`src/rtl/mult_pkg.sv`:
```
// Shared types and constants for the iterative shift-add multiplier.
// Operand width, step count and the controller state encoding live here.
package mult_pkg;

    localparam int MULT_W     = 32;
    localparam int MULT_STEPS = 32;
    localparam int CNT_W      = 6;

    typedef enum logic {
        IDLE = 1'b0,
        RUN  = 1'b1
    } state_t;

    // Highest set bit index + 1, i.e. the number of steps needed when
    // trailing zero multiplier bits above the MSB are skipped.
    function automatic int active_steps(input logic [MULT_W-1:0] mplier);
        int n;
        n = 1;
        for (int i = 0; i < MULT_W; i++) begin
            if (mplier[i]) begin
                n = i + 1;
            end
        end
        return n;
    endfunction

endpackage

```
`src/rtl/mult_sequencer_shift_add_row.sv`:
```
// One combinational shift-add row: adds the gated multiplicand to the
// previous partial sum shifted right by one, with the row carry on top.
module shift_add_row
    import mult_pkg::*;
#(
    parameter int W = MULT_W
) (
    input  logic [W-1:0] mcand,
    input  logic [W-2:0] ps_hi,
    input  logic         c,
    input  logic         mbit,
    output logic [W-1:0] sum,
    output logic         cout,
    output logic         pbit
);

    logic [W:0] row;

    assign row  = {1'b0, c, ps_hi} + {1'b0, mcand & {W{mbit}}};
    assign sum  = row[W-1:0];
    assign cout = row[W];
    assign pbit = row[0];

endmodule

```
`src/rtl/mult_sequencer.sv`:
```
// Iterative unsigned multiplier controller: one multiplier bit per clock,
// 64-bit product delivered into hi/lo with a start/busy/done handshake.
// MULT_EARLY_TERM_EN: finish as soon as no set multiplier bits remain.
module mult_sequencer
    import mult_pkg::*;
#(
    parameter int WIDTH = MULT_W
) (
    input  logic             clk,
    input  logic             rst,
    input  logic             start,
    input  logic [WIDTH-1:0] a,
    input  logic [WIDTH-1:0] b,
    output logic             busy,
    output logic             done,
    output logic [WIDTH-1:0] hi,
    output logic [WIDTH-1:0] lo
);

    state_t state;
    state_t state_nxt;

    logic [WIDTH-1:0] mcand;
    logic [WIDTH-1:0] mplier;
    logic [WIDTH-1:0] ps;
    logic             c;
    // Bit 0 of the collected low bits would never be read, so it is not stored.
    logic [WIDTH-1:1] pbits;
    logic [CNT_W-1:0] cnt;

    logic             load;
    logic             step;
    logic             last;
    logic             no_bits_left;

    logic [WIDTH-1:0]   row_sum;
    logic               row_cout;
    logic               row_pbit;
    logic [2*WIDTH-1:0] prod_raw;
    logic [2*WIDTH-1:0] prod;

    shift_add_row #(
        .W (WIDTH)
    ) u_row (
        .mcand (mcand),
        .ps_hi (ps[WIDTH-1:1]),
        .c     (c),
        .mbit  (mplier[0]),
        .sum   (row_sum),
        .cout  (row_cout),
        .pbit  (row_pbit)
    );

    assign no_bits_left = (mplier[WIDTH-1:1] == '0);

`ifdef MULT_EARLY_TERM_EN
    assign last = step && ((cnt == CNT_W'(MULT_STEPS - 1)) || no_bits_left);
`else
    assign last = step && (cnt == CNT_W'(MULT_STEPS - 1));
`endif

    // {carry, sum, collected bits} holds the top of the product; on an early
    // finish it still has to be aligned down by the number of skipped steps.
    assign prod_raw = {row_cout, row_sum, pbits};

`ifdef MULT_EARLY_TERM_EN
    assign prod = prod_raw >> (CNT_W'(MULT_STEPS - 1) - cnt);
`else
    assign prod = prod_raw;
`endif

    always_ff @(posedge clk) begin
        if (rst) begin
            state <= IDLE;
        end else begin
            state <= state_nxt;
        end
    end

    always_comb begin
        state_nxt = state;
        case (state)
            IDLE:    if (start) state_nxt = RUN;
            RUN:     if (last)  state_nxt = IDLE;
            default: state_nxt = IDLE;
        endcase
    end

    always_comb begin
        busy = 1'b0;
        load = 1'b0;
        step = 1'b0;
        case (state)
            IDLE: load = start;
            RUN: begin
                busy = 1'b1;
                step = 1'b1;
            end
            default: ;
        endcase
    end

    always_ff @(posedge clk) begin
        if (rst) begin
            mcand  <= '0;
            mplier <= '0;
            ps     <= '0;
            c      <= 1'b0;
            pbits  <= '0;
            cnt    <= '0;
            hi     <= '0;
            lo     <= '0;
            done   <= 1'b0;
        end else begin
            done <= last;
            if (load) begin
                mcand  <= a;
                mplier <= b;
                ps     <= '0;
                c      <= 1'b0;
                pbits  <= '0;
                cnt    <= '0;
            end else if (step) begin
                ps     <= row_sum;
                c      <= row_cout;
                pbits  <= {row_pbit, pbits[WIDTH-1:2]};
                mplier <= mplier >> 1;
                cnt    <= cnt + 1'b1;
            end
            if (last) begin
                hi <= prod[2*WIDTH-1:WIDTH];
                lo <= prod[WIDTH-1:0];
            end
        end
    end

endmodule
```
`config.mk`:
```
export PLATFORM = asap7
export DESIGN_NAME = mult_sequencer
export DESIGN_NICKNAME = d
export VERILOG_FILES = /design/src/rtl/mult_pkg.sv /design/src/rtl/mult_sequencer_shift_add_row.sv /design/src/rtl/mult_sequencer.sv
export SDC_FILE = /design/constraint.sdc
export NUM_CORES = 1
export LEC_CHECK = 0
export ABC_AREA = 1
export ABC_CLOCK_PERIOD_IN_PS = 585
export BUFFER_PORTS_ARGS = -buffer_cell BUFx2_ASAP7_75t_R
export CORE_AREA = 1.5 1.5 18 18.2
export CORNER = BC
export CTS_CLUSTER_DIAMETER = 30
export DETAILED_ROUTE_END_ITERATION = 7
export DIE_AREA = 0 0 19.5 19.7
export PLACE_DENSITY = 0.95
export REMOVE_ABC_BUFFERS = 1
export SKIP_CTS_REPAIR_TIMING = 1
export SLEW_MARGIN = 20
export SYNTH_ARGS = -nofsm -noshare
export SYNTH_HDL_FRONTEND = slang
export SYNTH_SLANG_ARGS = --single-unit
```
`constraint.sdc`:
```
# times in ps, capacitances in fF
create_clock -name clk -period 585 [get_ports clk]
set_input_delay 87.75 -clock clk [delete_from_list [all_inputs] [get_ports clk]]
set_output_delay 87.75 -clock clk [all_outputs]
set_load 3 [all_outputs]
```
### After elaboration in Yosys (flattened, before gate mapping)

Index checks and enable logic that the tools add are counted.

* register bits after elaboration: 200
* word-level logic and storage cells: 25
* bits of input ports: 67
* output and inout port bits: 66

* bitwise operators: 2
* reduce and logical (&&, ||, !) cells: 3
* equal/unequal tests: 1
* $add $sub $neg: 2
* multiplexer cells: 7

Operator list (count)
* 32-bit two-way mux: 2
* 32-bit by 32-bit adder with 33-bit output: 1
* 32-bit bitwise AND: 1
* 6-bit by 1-bit adder with 6-bit output, second input constant: 1
* 6-bit by 5-bit == test with 1-bit output, second input constant: 1
* 1-bit two-way mux: 4
* 1-bit case mux with 2 select lines: 1
* 2-bit nonzero test: 1
* 2-bit OR reduction: 1
* 1-bit logical AND: 1
* 1-bit NOT: 1

### Longest topological paths before layout

Gate-level depths: netlist of the first run.

* depth after elaboration: 4
* mapped depth: 14
* gate-level depth less buffers: 12

### Hierarchy

From an unflattened synthesis of the first run, not the netlist that was laid out.

* cells, all modules: 1686
* area, all modules: 196.888 µm²

Modules (own cells, without submodules)
* mult_sequencer: area each 134.865 µm², times used 1, seq. area each 58.028 µm², cells each 1101
* shift_add_row: area each 62.023 µm², times used 1, seq. area each 0.000 µm², cells each 585

### Least setup slack after synthesis of the first run

No wires, ideal clock.

* path type: reg2reg
* from: reg mplier[0]
* to: reg hi[15]
* cell stages (with the launch flop): 13
* slack: 303.5 ps
* clock period less this slack: 281.5 ps
* buffers on the path: 2
* arrival time: 269.5 ps
* required time: 573.1 ps
* cells stage by stage: DFFHQNx1 > BUFx12f > BUFx4f > NOR2x1 > NAND2x1 > FAx1 > NAND3x1 > OAI21x1 > NAND2x2 > NAND2x1 > AO21x1 > XOR2x2 > OAI22x1

* longest elaborated chain between the ends: 2

RTL lines
* start: declaration: RTL line mult_sequencer.sv:24 `logic [WIDTH-1:0] mplier;`
* start signal: assignment: RTL line mult_sequencer.sv:127 `mplier <= mplier >> 1;`
* 32-bit bitwise AND: RTL line mult_sequencer_shift_add_row.sv:19 `assign row = {1'b0, c, ps_hi} + {1'b0, mcand & {W{mbit}}};`
* 32-bit by 32-bit adder with 33-bit output: RTL line mult_sequencer_shift_add_row.sv:19
* end signal: assignment: RTL line mult_sequencer.sv:131 `hi <= prod[2*WIDTH-1:WIDTH];`
* end: declaration: RTL line mult_sequencer.sv:16 `output logic [WIDTH-1:0] hi,`

No other way between the ends.
A chain may end at the register's enable or synchronous reset.

### Worst setup path in the final report of the first run

* from: reg state
* to: reg lo[20]

* longest elaborated chain between the ends: 2

RTL lines
* start: declaration: RTL line mult_sequencer.sv:20 `state_t state;`
* start signal: assignment: RTL line mult_sequencer.sv:76 `state <= state_nxt;`
* 1-bit two-way mux: RTL line mult_sequencer.sv:93 `case (state)`
* 1-bit logical AND: RTL line mult_sequencer.sv:59 `assign last = step && (cnt == CNT_W'(MULT_STEPS - 1));`
* end signal: assignment: RTL line mult_sequencer.sv:132 `lo <= prod[WIDTH-1:0];`
* end: declaration: RTL line mult_sequencer.sv:17 `output logic [WIDTH-1:0] lo`

No other way between the ends.

==> results of run 1 <==
## routing by layer
| metal | wire (um) | global-route usage, % | vias up |
|---|---|---|---|
| M6 | 0 | 0 | 0 |
| M4 | 334 | 2.84 | 109 |
| M1 | - | - | 4680 |
| M2 | 1180 | 22.4 | 6279 |
| M5 | 111 | 2.56 | 0 |
| M3 | 1720 | 22.7 | 639 |
| M7 | 0 | 0 | - |
## cells in the mapped netlist (2+ instances only)
master	count	area (sq um)
BUFx3	5	0.437
NAND3x1	8	1.28
BUFx2	51	3.72
NAND2x2	16	2.33
OR2x2	2	0.175
AO21x1	58	5.07
OAI22x1	35	5.10
NOR3x1	6	0.962
OA22x2	5	0.729
NOR2x2	37	5.39
AND3x1	6	0.525
NAND2x1	127	11.1
AND2x2	30	2.62
DFFHQNx1	199	58.0
NOR2x1	164	14.3
OAI21x1	111	12.9
AOI21x1	131	15.3
INVx1	244	10.7
AO22x1	39	5.12
BUFx12f	3	0.787
INVx2	10	0.583
OA21x2	24	2.45
XOR2x2	70	11.2
AND2x4	2	0.292
OA211x2	25	2.92
## logic make-up after synthesis
family	synth area share [%]
compound gates	28.5
buf+inv	9.34
xor+xnor	6.43
simple gates	22.3
fa+ha+maj	0.192
flops	33.2
## flip-flops by register name (all words and copies together) (netlist names)
| register | count |
|---|---|
| cnt | 6 |
| ps | 32 |
| hi | 32 |
| c | 1 |
| done | 1 |
| mcand | 32 |
| lo | 32 |
| state | 1 |
| mplier | 32 |
| pbits | 30 |
## report_power, final
group          internal [W]  switching, W  total (W)
Sequential         0.000532     0.0000195   0.000552
Clock              0.000223      0.000265   0.000489
Combinational     0.0000644     0.0000867   0.000151
Total              0.000820      0.000371    0.00119
## metrics by stage
step | power [W] | utilization [%] | cells | worst slack (ps)
4_1_cts | 0.00119 | 70.9 | 1644 | 171
2_1_floorplan | 0.000698 | - | 1352 | -202
3_5_place_dp | 0.000720 | 67.7 | 1612 | 174
6_report | 0.00119 | 70.9 | 1644 | 171
3_3_place_gp | 0.000718 | 67.7 | 1612 | 178
5_1_grt | 0.00122 | 70.9 | 1644 | 152
## how the worst min path moves through the flow
stage               slack (ps)         to   from
floorplan                   33      lo[0]  lo[0]
global placement            34      lo[6]  lo[6]
detailed placement          34      lo[8]  lo[8]
CTS                         34  mcand[13]  a[13]
global route                32  mcand[26]  a[26]
finish                      32  mcand[13]  a[13]
## final cells by class
type / count / area (sq um)
flip-flops and latches: 199 / 58.1
well taps: 122 / 3.56
inverters: 254 / 11.3
clock buffers: 18 / 3.81
clock inverters: 14 / 4.96
repair buffers: 138 / 10.2
fillers: 1228 / 78.9
multi-input cells: 899 / 100
## cells in the final DEF, fill, tap and decap left out, types with 4 or more instances in the layout
master      Yosys  routed
BUFx10          0      16
NAND2x1       127     127
OA21x2         24      24
AND2x2         30      30
XOR2x2         70      70
INVx2          10      14
NOR3x1          6       6
AND3x1          6       6
NOR2x2         37      38
NAND3x1         8       8
AO22x1         39      39
BUFx2          51     132
OA211x2        25      25
AO21x1         58      58
OAI22x1        35      35
DFFHQNx1      199     197
CKINVDCx12      0       4
NAND2x2        16      16
OA22x2          5       5
NOR2x1        164     163
BUFx3           5       5
INVx1         244     240
AOI21x1       131     131
OAI21x1       111     111
## critical path: cells and delay by family (launching register included)
kind | cells | cell delay, ps
compound gates | 1 | 23
buf+inv | 1 | 97
flops | 1 | 78
simple gates | 5 | 188
==> impl_metrics.json, run 1 <==
{
  "clock-skew-final_ps": 6.65,
  "max_freq_mhz": 2420,
  "dpl.hpwl_um": 2480,
  "h-tree-depth": 4,
  "worstReg2RegStart": "state",
  "drt_pass1_iterations": 4,
  "grt_max_degree": 80,
  "clock_latency_ps": 67,
  "post-route-period-util_pct": 70.7,
  "vias": 11700,
  "grt-ovfl-total": 0,
  "rows": 61,
  "synth_area_sq_um": 175,
  "hold_slack_ps": 32.4,
  "r2r_end": "lo[20]",
  "cts_buffers": 17,
  "min_path_type": "input port to flip-flop",
  "die_area_sq_um": 384,
  "clk_pin_slew_ps": 23,
  "pin_count": 133,
  "drive_above_1_share_pct": 26.3,
  "vdd_drop_max_uv": 3990,
  "yosysWarnings": 1,
  "critPathRequiredTime_ps": 645,
  "ys_ff_latch": 199,
  "root_buffer": "BUFx4",
  "core_sq_um": 271,
  "die_width_um": 19.5,
  "critical_path.max_fanout": 35,
  "drt_first_iter_violations": 199,
  "maxCapViolations": 0,
  "start_util_pct": 64.4,
  "yosysUniqueCellTypes": 29,
  "ant_nets": 0,
  "crit_slowest_cell": "INVx2",
  "fin_crit_ps": 414,
  "crit_path_end": "lo[20]",
  "cts.sinks": 199,
  "synth_area_per_cell_sq_um": 0.124,
  "fin_area_sq_um": 192,
  "drt_wl_total_um": 3350,
  "critPathLaunchType": "flip-flop",
  "via_per_inst": 7.12,
  "grtUsageTotal_pct": 10.4,
  "post_drt_wl_per_cell_um": 2.04,
  "cp-end-kind": "flip-flop",
  "r2r_slack_ps": 171,
  "post_dp_cell_area_sq_um": 184,
  "worst_slew_pin_slew_ps": 222,
  "hold_depth": 3,
  "worstSetupPathType": "flip-flop to flip-flop",
  "n_antenna_cell": 0,
  "syn_inst": 1412,
  "outcome": "complete, no violations",
  "setup_viol": 0,
  "cts_tree": "done",
  "cp_cell_sequence": "NOR2x1 > AND3x1 > AND3x1 > AND2x2 > NOR2x1 > INVx2 > OAI22x1",
  "cp-startpoint": "state",
  "relSlewSlack_pct": 30.7,
  "area_delta_synth_final_pct": 10.1,
  "ys.flop_type": "DFFHQNx1",
  "gp_congestion": 0.593,
  "fin_setup_tns_ps": 0,
  "critPathMaxStageDelay_ps": 97,
  "synth.yosys.seq_area_share_pct": 33.2,
  "portBuffers": 132,
  "hold_viol_final": 0,
  "grt_pass1_vias": 11200,
  "async_reset_ff_share_pct": 0,
  "grt_setup_unrepaired": "no",
  "die_h_um": 19.7,
  "leakagePower_nw": 116,
  "drc": 0,
  "layout.nets": 1577,
  "p_per_area_mw_per_mm2": 6190,
  "finalMaxSlewViolations": 0,
  "r2r_cells": 7,
  "cts_buffer_depth": 2,
  "arrival_ps": 474,
  "grt_pass1_wl_um": 5380
}
Power figures use the tool's default switching activity.
==> run 2, diff against run 1 <==
ABC_CLOCK_PERIOD_IN_PS = 334   (was 585)
CORE_AREA = 1.5 1.5 19.6 19.8   (was 1.5 1.5 18 18.2)
DIE_AREA = 0 0 21.1 21.3   (was 0 0 19.5 19.7)
PLACE_DENSITY = 0.85   (was 0.95)
clock period = 334 ps   (was 585 ps; I/O delays follow)
==> impl_metrics.json, run 2 (synthesis gave the netlist of run 1 again) <==
{
  "setup_viol": 1,
  "post_dp_cell_area_sq_um": 185,
  "drt_first_iter_violations": 122,
  "grtUsageTotal_pct": 9.28,
  "final_common_cell": "INVx1",
  "vias": 11600,
  "cts.sinks": 199,
  "dpl.cell_count": 1635,
  "relSlewSlack_pct": 20.4,
  "post-route-period-util_pct": 101,
  "clock_latency_ps": 68,
  "arrival_ps": 287,
  "post_drt_wl_per_cell_um": 2.02,
  "finalNonFillerCells": 1697,
  "die_h_um": 21.3,
  "top_layer_used": "M5",
  "maxCapViolations": 0,
  "ant_nets": 0,
  "worst_slew_pin_slew_ps": 255,
  "critPathTopFamily": "buffers and inverters",
  "die_width_um": 21.1,
  "cts_buffers": 17,
  "n_antenna_cell": 0,
  "hold_slack_ps": 3.17,
  "cts_tree": "done",
  "outcome": "finished, violations left",
  "drt_pass1_iterations": 4,
  "core_sq_um": 326,
  "rows": 67,
  "dr_wl_m4_um": 278,
  "routedLengthm2_um": 1340,
  "die_area_sq_um": 449,
  "grt_setup_unrepaired": "no",
  "dpl.hpwl_um": 2660,
  "p_per_area_mw_per_mm2": 10600,
  "root_buffer": "BUFx4",
  "grt_pass1_wl_um": 5490,
  "fillerInstances": 1656,
  "gp_congestion": 0.608,
  "cp_cell_sequence": "INVx2 > BUFx6f > BUFx2",
  "finalMaxSlewViolations": 0,
  "fin_crit_ps": 337,
  "clk_pin_slew_ps": 15,
  "drive_above_1_share_pct": 28.2,
  "start_util_pct": 53.5,
  "critPathMaxStageDelay_ps": 57,
  "final_cell_mix": "INVx1 (240), DFFHQNx1 (197), NOR2x1 (163), BUFx2 (163), AOI21x1 (131)",
  "worstSetupPathType": "flip-flop to output pin",
  "hold_viol_final": 0,
  "critPathRequiredTime_ps": 284,
  "drc": 0,
  "fin_area_sq_um": 194,
  "violations": "setup timing",
  "crit_slowest_cell": "DFFHQNx2",
  "grt-ovfl-total": 0,
  "route.m3.wl_um": 1720,
  "cp-end-kind": "output pin",
  "critPathBufInv": 3,
  "critical_path.max_fanout": 79,
  "clock-skew-final_ps": 6.79,
  "h-tree-depth": 4,
  "critPathLaunchType": "flip-flop",
  "portBuffers": 132,
  "vdd_drop_max_uv": 5380,
  "leakagePower_nw": 118,
  "layout.nets": 1618,
  "drt_wl_total_um": 3420,
  "setup_slack_ps": -3.15,
  "cts_buffer_depth": 2,
  "pin_count": 133,
  "via_per_inst": 6.86,
  "max_freq_mhz": 2970,
  "min_path_type": "input port to flip-flop",
  "grt_max_degree": 80,
  "area_delta_synth_final_pct": 11.0,
  "grt_pass1_vias": 11000
}
run 2: routing by layer:
metal,GRT usage [%],up-vias
M4,3.14,98
M5,2.26,0
M2,20.5,6298
M1,-,4762
M3,19.1,490
M6,0,0
M7,0,-
run 2: final timing paths:
| check | cells after the start | slack, ps | startpoint | end |
|---|---|---|---|---|
| max | 3 | -3 | state | busy |
| min | 2 | 3 | a[4] | mcand[4] |
| max reg2reg | 11 | 48 | mplier[0] | ps[29] |
| min reg2reg | 1 | 35 | lo[26] | lo[26] |
run 2: area by class of cell:
cell class | instances | area (sq um) | area share [%]
timing repair buffer | 179 | 13.6 | 7.04
clock buffer | 23 | 4.90 | 2.53
tap | 134 | 3.91 | 2.01
clock inverter | 9 | 1.68 | 0.865
sequential | 199 | 58.1 | 29.9
multi-input combinational | 899 | 100 | 51.8
inverter | 254 | 11.3 | 5.83
run 2: stage by stage:
step / util, % / worst slack (ps) / power (W) / TNS, ps
final: 59.4 / -3.15 / 0.00206 / -3.15
after global placement: 56.8 / 53.6 / 0.00126 / 0
after CTS: 58.8 / 45.1 / 0.00206 / 0
after detailed placement: 56.8 / 50.6 / 0.00127 / 0
after global routing: 59.4 / 22.9 / 0.00210 / 0
after floorplan: - / -453 / 0.00122 / -46600
run 2: where the power goes:
| part | internal (W) | leakage (nW) | switching (W) |
|---|---|---|---|
| clock network | 0.000438 | 5.59 | 0.000373 |
| registers | 0.000934 | 32.7 | 0.0000291 |
| logic | 0.000120 | 80.0 | 0.000160 |
==> run 3, diff against run 2 <==
ABC_CLOCK_PERIOD_IN_PS = 300   (was 334)
clock period = 300 ps   (was 334 ps; I/O delays follow)
==> impl_metrics.json, run 3 (synthesis gave the netlist of run 1 again) <==
{
  "outcome": "complete, no violations",
  "pin_count": 133,
  "root_buffer": "BUFx4",
  "start_util_pct": 53.5,
  "via_per_inst": 6.94,
  "routedLengthm2_um": 1350,
  "arrival_ps": 334,
  "worstSetupPathType": "flip-flop to flip-flop",
  "cts.sinks": 199,
  "grt_setup_unrepaired": "no",
  "grtUsageTotal_pct": 9.50,
  "die_width_um": 21.1,
  "drt_pass1_iterations": 4,
  "critPathLaunchType": "flip-flop",
  "critPathBufInv": 2,
  "maxCapViolations": 0,
  "relSlewSlack_pct": 49.3,
  "fin_crit_ps": 281,
  "r2r_cells": 12,
  "setup_viol": 0,
  "critPathRequiredTime_ps": 353,
  "die_area_sq_um": 449,
  "rows": 67,
  "leakagePower_nw": 120,
  "clock_latency_ps": 66,
  "cp-end-kind": "flip-flop",
  "route.m3.wl_um": 1730,
  "hold_depth": 4,
  "cts_tree": "done",
  "min_path_type": "input port to flip-flop",
  "drc": 0,
  "setup_slack_ps": 19.2,
  "p_per_area_mw_per_mm2": 11700,
  "cp_cell_sequence": "BUFx6f > BUFx3 > NOR2x2 > XOR2x2 > NOR2x2 > NAND2x1 > NOR2x2 > NAND2x1 > AOI21x1 > OAI21x1 > NAND2x1 > AOI21x1",
  "n_antenna_cell": 0,
  "finalNonFillerCells": 1712,
  "post_dp_cell_area_sq_um": 186,
  "vdd_drop_max_uv": 5240,
  "post_drt_wl_per_cell_um": 2.07,
  "critical_path.max_fanout": 15,
  "ant_nets": 0,
  "drive_above_1_share_pct": 28.9,
  "dpl.cell_count": 1643,
  "clk_pin_slew_ps": 17,
  "final_cell_mix": "INVx1 (240), DFFHQNx1 (197), BUFx2 (170)",
  "h-tree-depth": 4,
  "post-route-period-util_pct": 93.6,
  "power_w": 0.00229,
  "max_freq_mhz": 3560,
  "drt_first_iter_violations": 146,
  "core_sq_um": 326,
  "finalMaxSlewViolations": 0,
  "cts_buffers": 17,
  "critPathMaxStageDelay_ps": 45,
  "path_depth": 12,
  "critPathTopFamily": "simple AND/OR/NAND/NOR gates",
  "dpl.hpwl_um": 2730,
  "dr_wl_m4_um": 373,
  "grt_max_degree": 76,
  "drt_wl_total_um": 3550,
  "gp_congestion": 0.603,
  "portBuffers": 132,
  "cts_buffer_depth": 2,
  "grt-ovfl-total": 0,
  "worst_slew_pin_slew_ps": 162,
  "final_common_cell": "INVx1",
  "crit_slowest_cell": "DFFHQNx2",
  "area_delta_synth_final_pct": 11.8,
  "place_ws_ps": 22.6,
  "die_h_um": 21.3,
  "layout.nets": 1633,
  "vias": 11900,
  "hold_viol_final": 0,
  "fin_area_sq_um": 195,
  "grt_pass1_vias": 11100,
  "clock-skew-final_ps": 5.49,
  "grt_pass1_wl_um": 5600
}
run 3: changes by cell type in the layout (fill, tap and decap cells not counted), sizes merged:
cell / previous run / this run
INV: 260 / 259
CKINVDC: 3 / 2
BUF: 202 / 219
run 3: worst paths after layout:
path	slack, ps	from	endpoint
setup / recovery	19	mplier[0]	hi[26]
setup reg to reg	19	mplier[0]	hi[26]
hold reg to reg	35	lo[2]	lo[2]
hold / removal	3	a[13]	mcand[13]
run 3: through the flow:
| stage | utilization, % | setup TNS [ps] | hold slack (ps) |
|---|---|---|---|
| after detailed placement | 57.1 | 0 | 34.3 |
| after global placement | 57.1 | 0 | 34.2 |
| final | 59.9 | 0 | 3.45 |
| after CTS | 59.0 | 0 | -9.97 |
| after global routing | 59.9 | 0 | 1.44 |
| after floorplan | - | -53395 | 33.4 |
run 3: tightest hold or removal path, cell delays in order:
cell and delay [ps]:
BUFx2 11, BUFx2 13, OAI21x1 8, AOI21x1 6
run 3: layout make-up:
type,count,area [sq um]
timing repair buffer,194,15.3
multi-input combinational,899,100
clock inverter,7,1.21
inverter,254,11.3
fill,1632,131
clock buffer,25,5.13
tap,134,3.91
sequential,199,58.1
run 3: routing by layer:
layer	global-route usage, %	part of all wire [%]	vias to the layer above
M2	21.2	38	6370
M3	19.2	49	621
M7	0	0	-
M1	-	-	4792
M6	0	0	0
M4	3.39	11	96
M5	2.43	2.6	0
run 3: report_power, final:
| group | leakage, nW | switching [W] | internal (W) |
|---|---|---|---|
| clock network | 5.53 | 0.000399 | 0.000497 |
| logic | 81.4 | 0.000182 | 0.000139 |
| registers | 32.7 | 0.0000311 | 0.00104 |
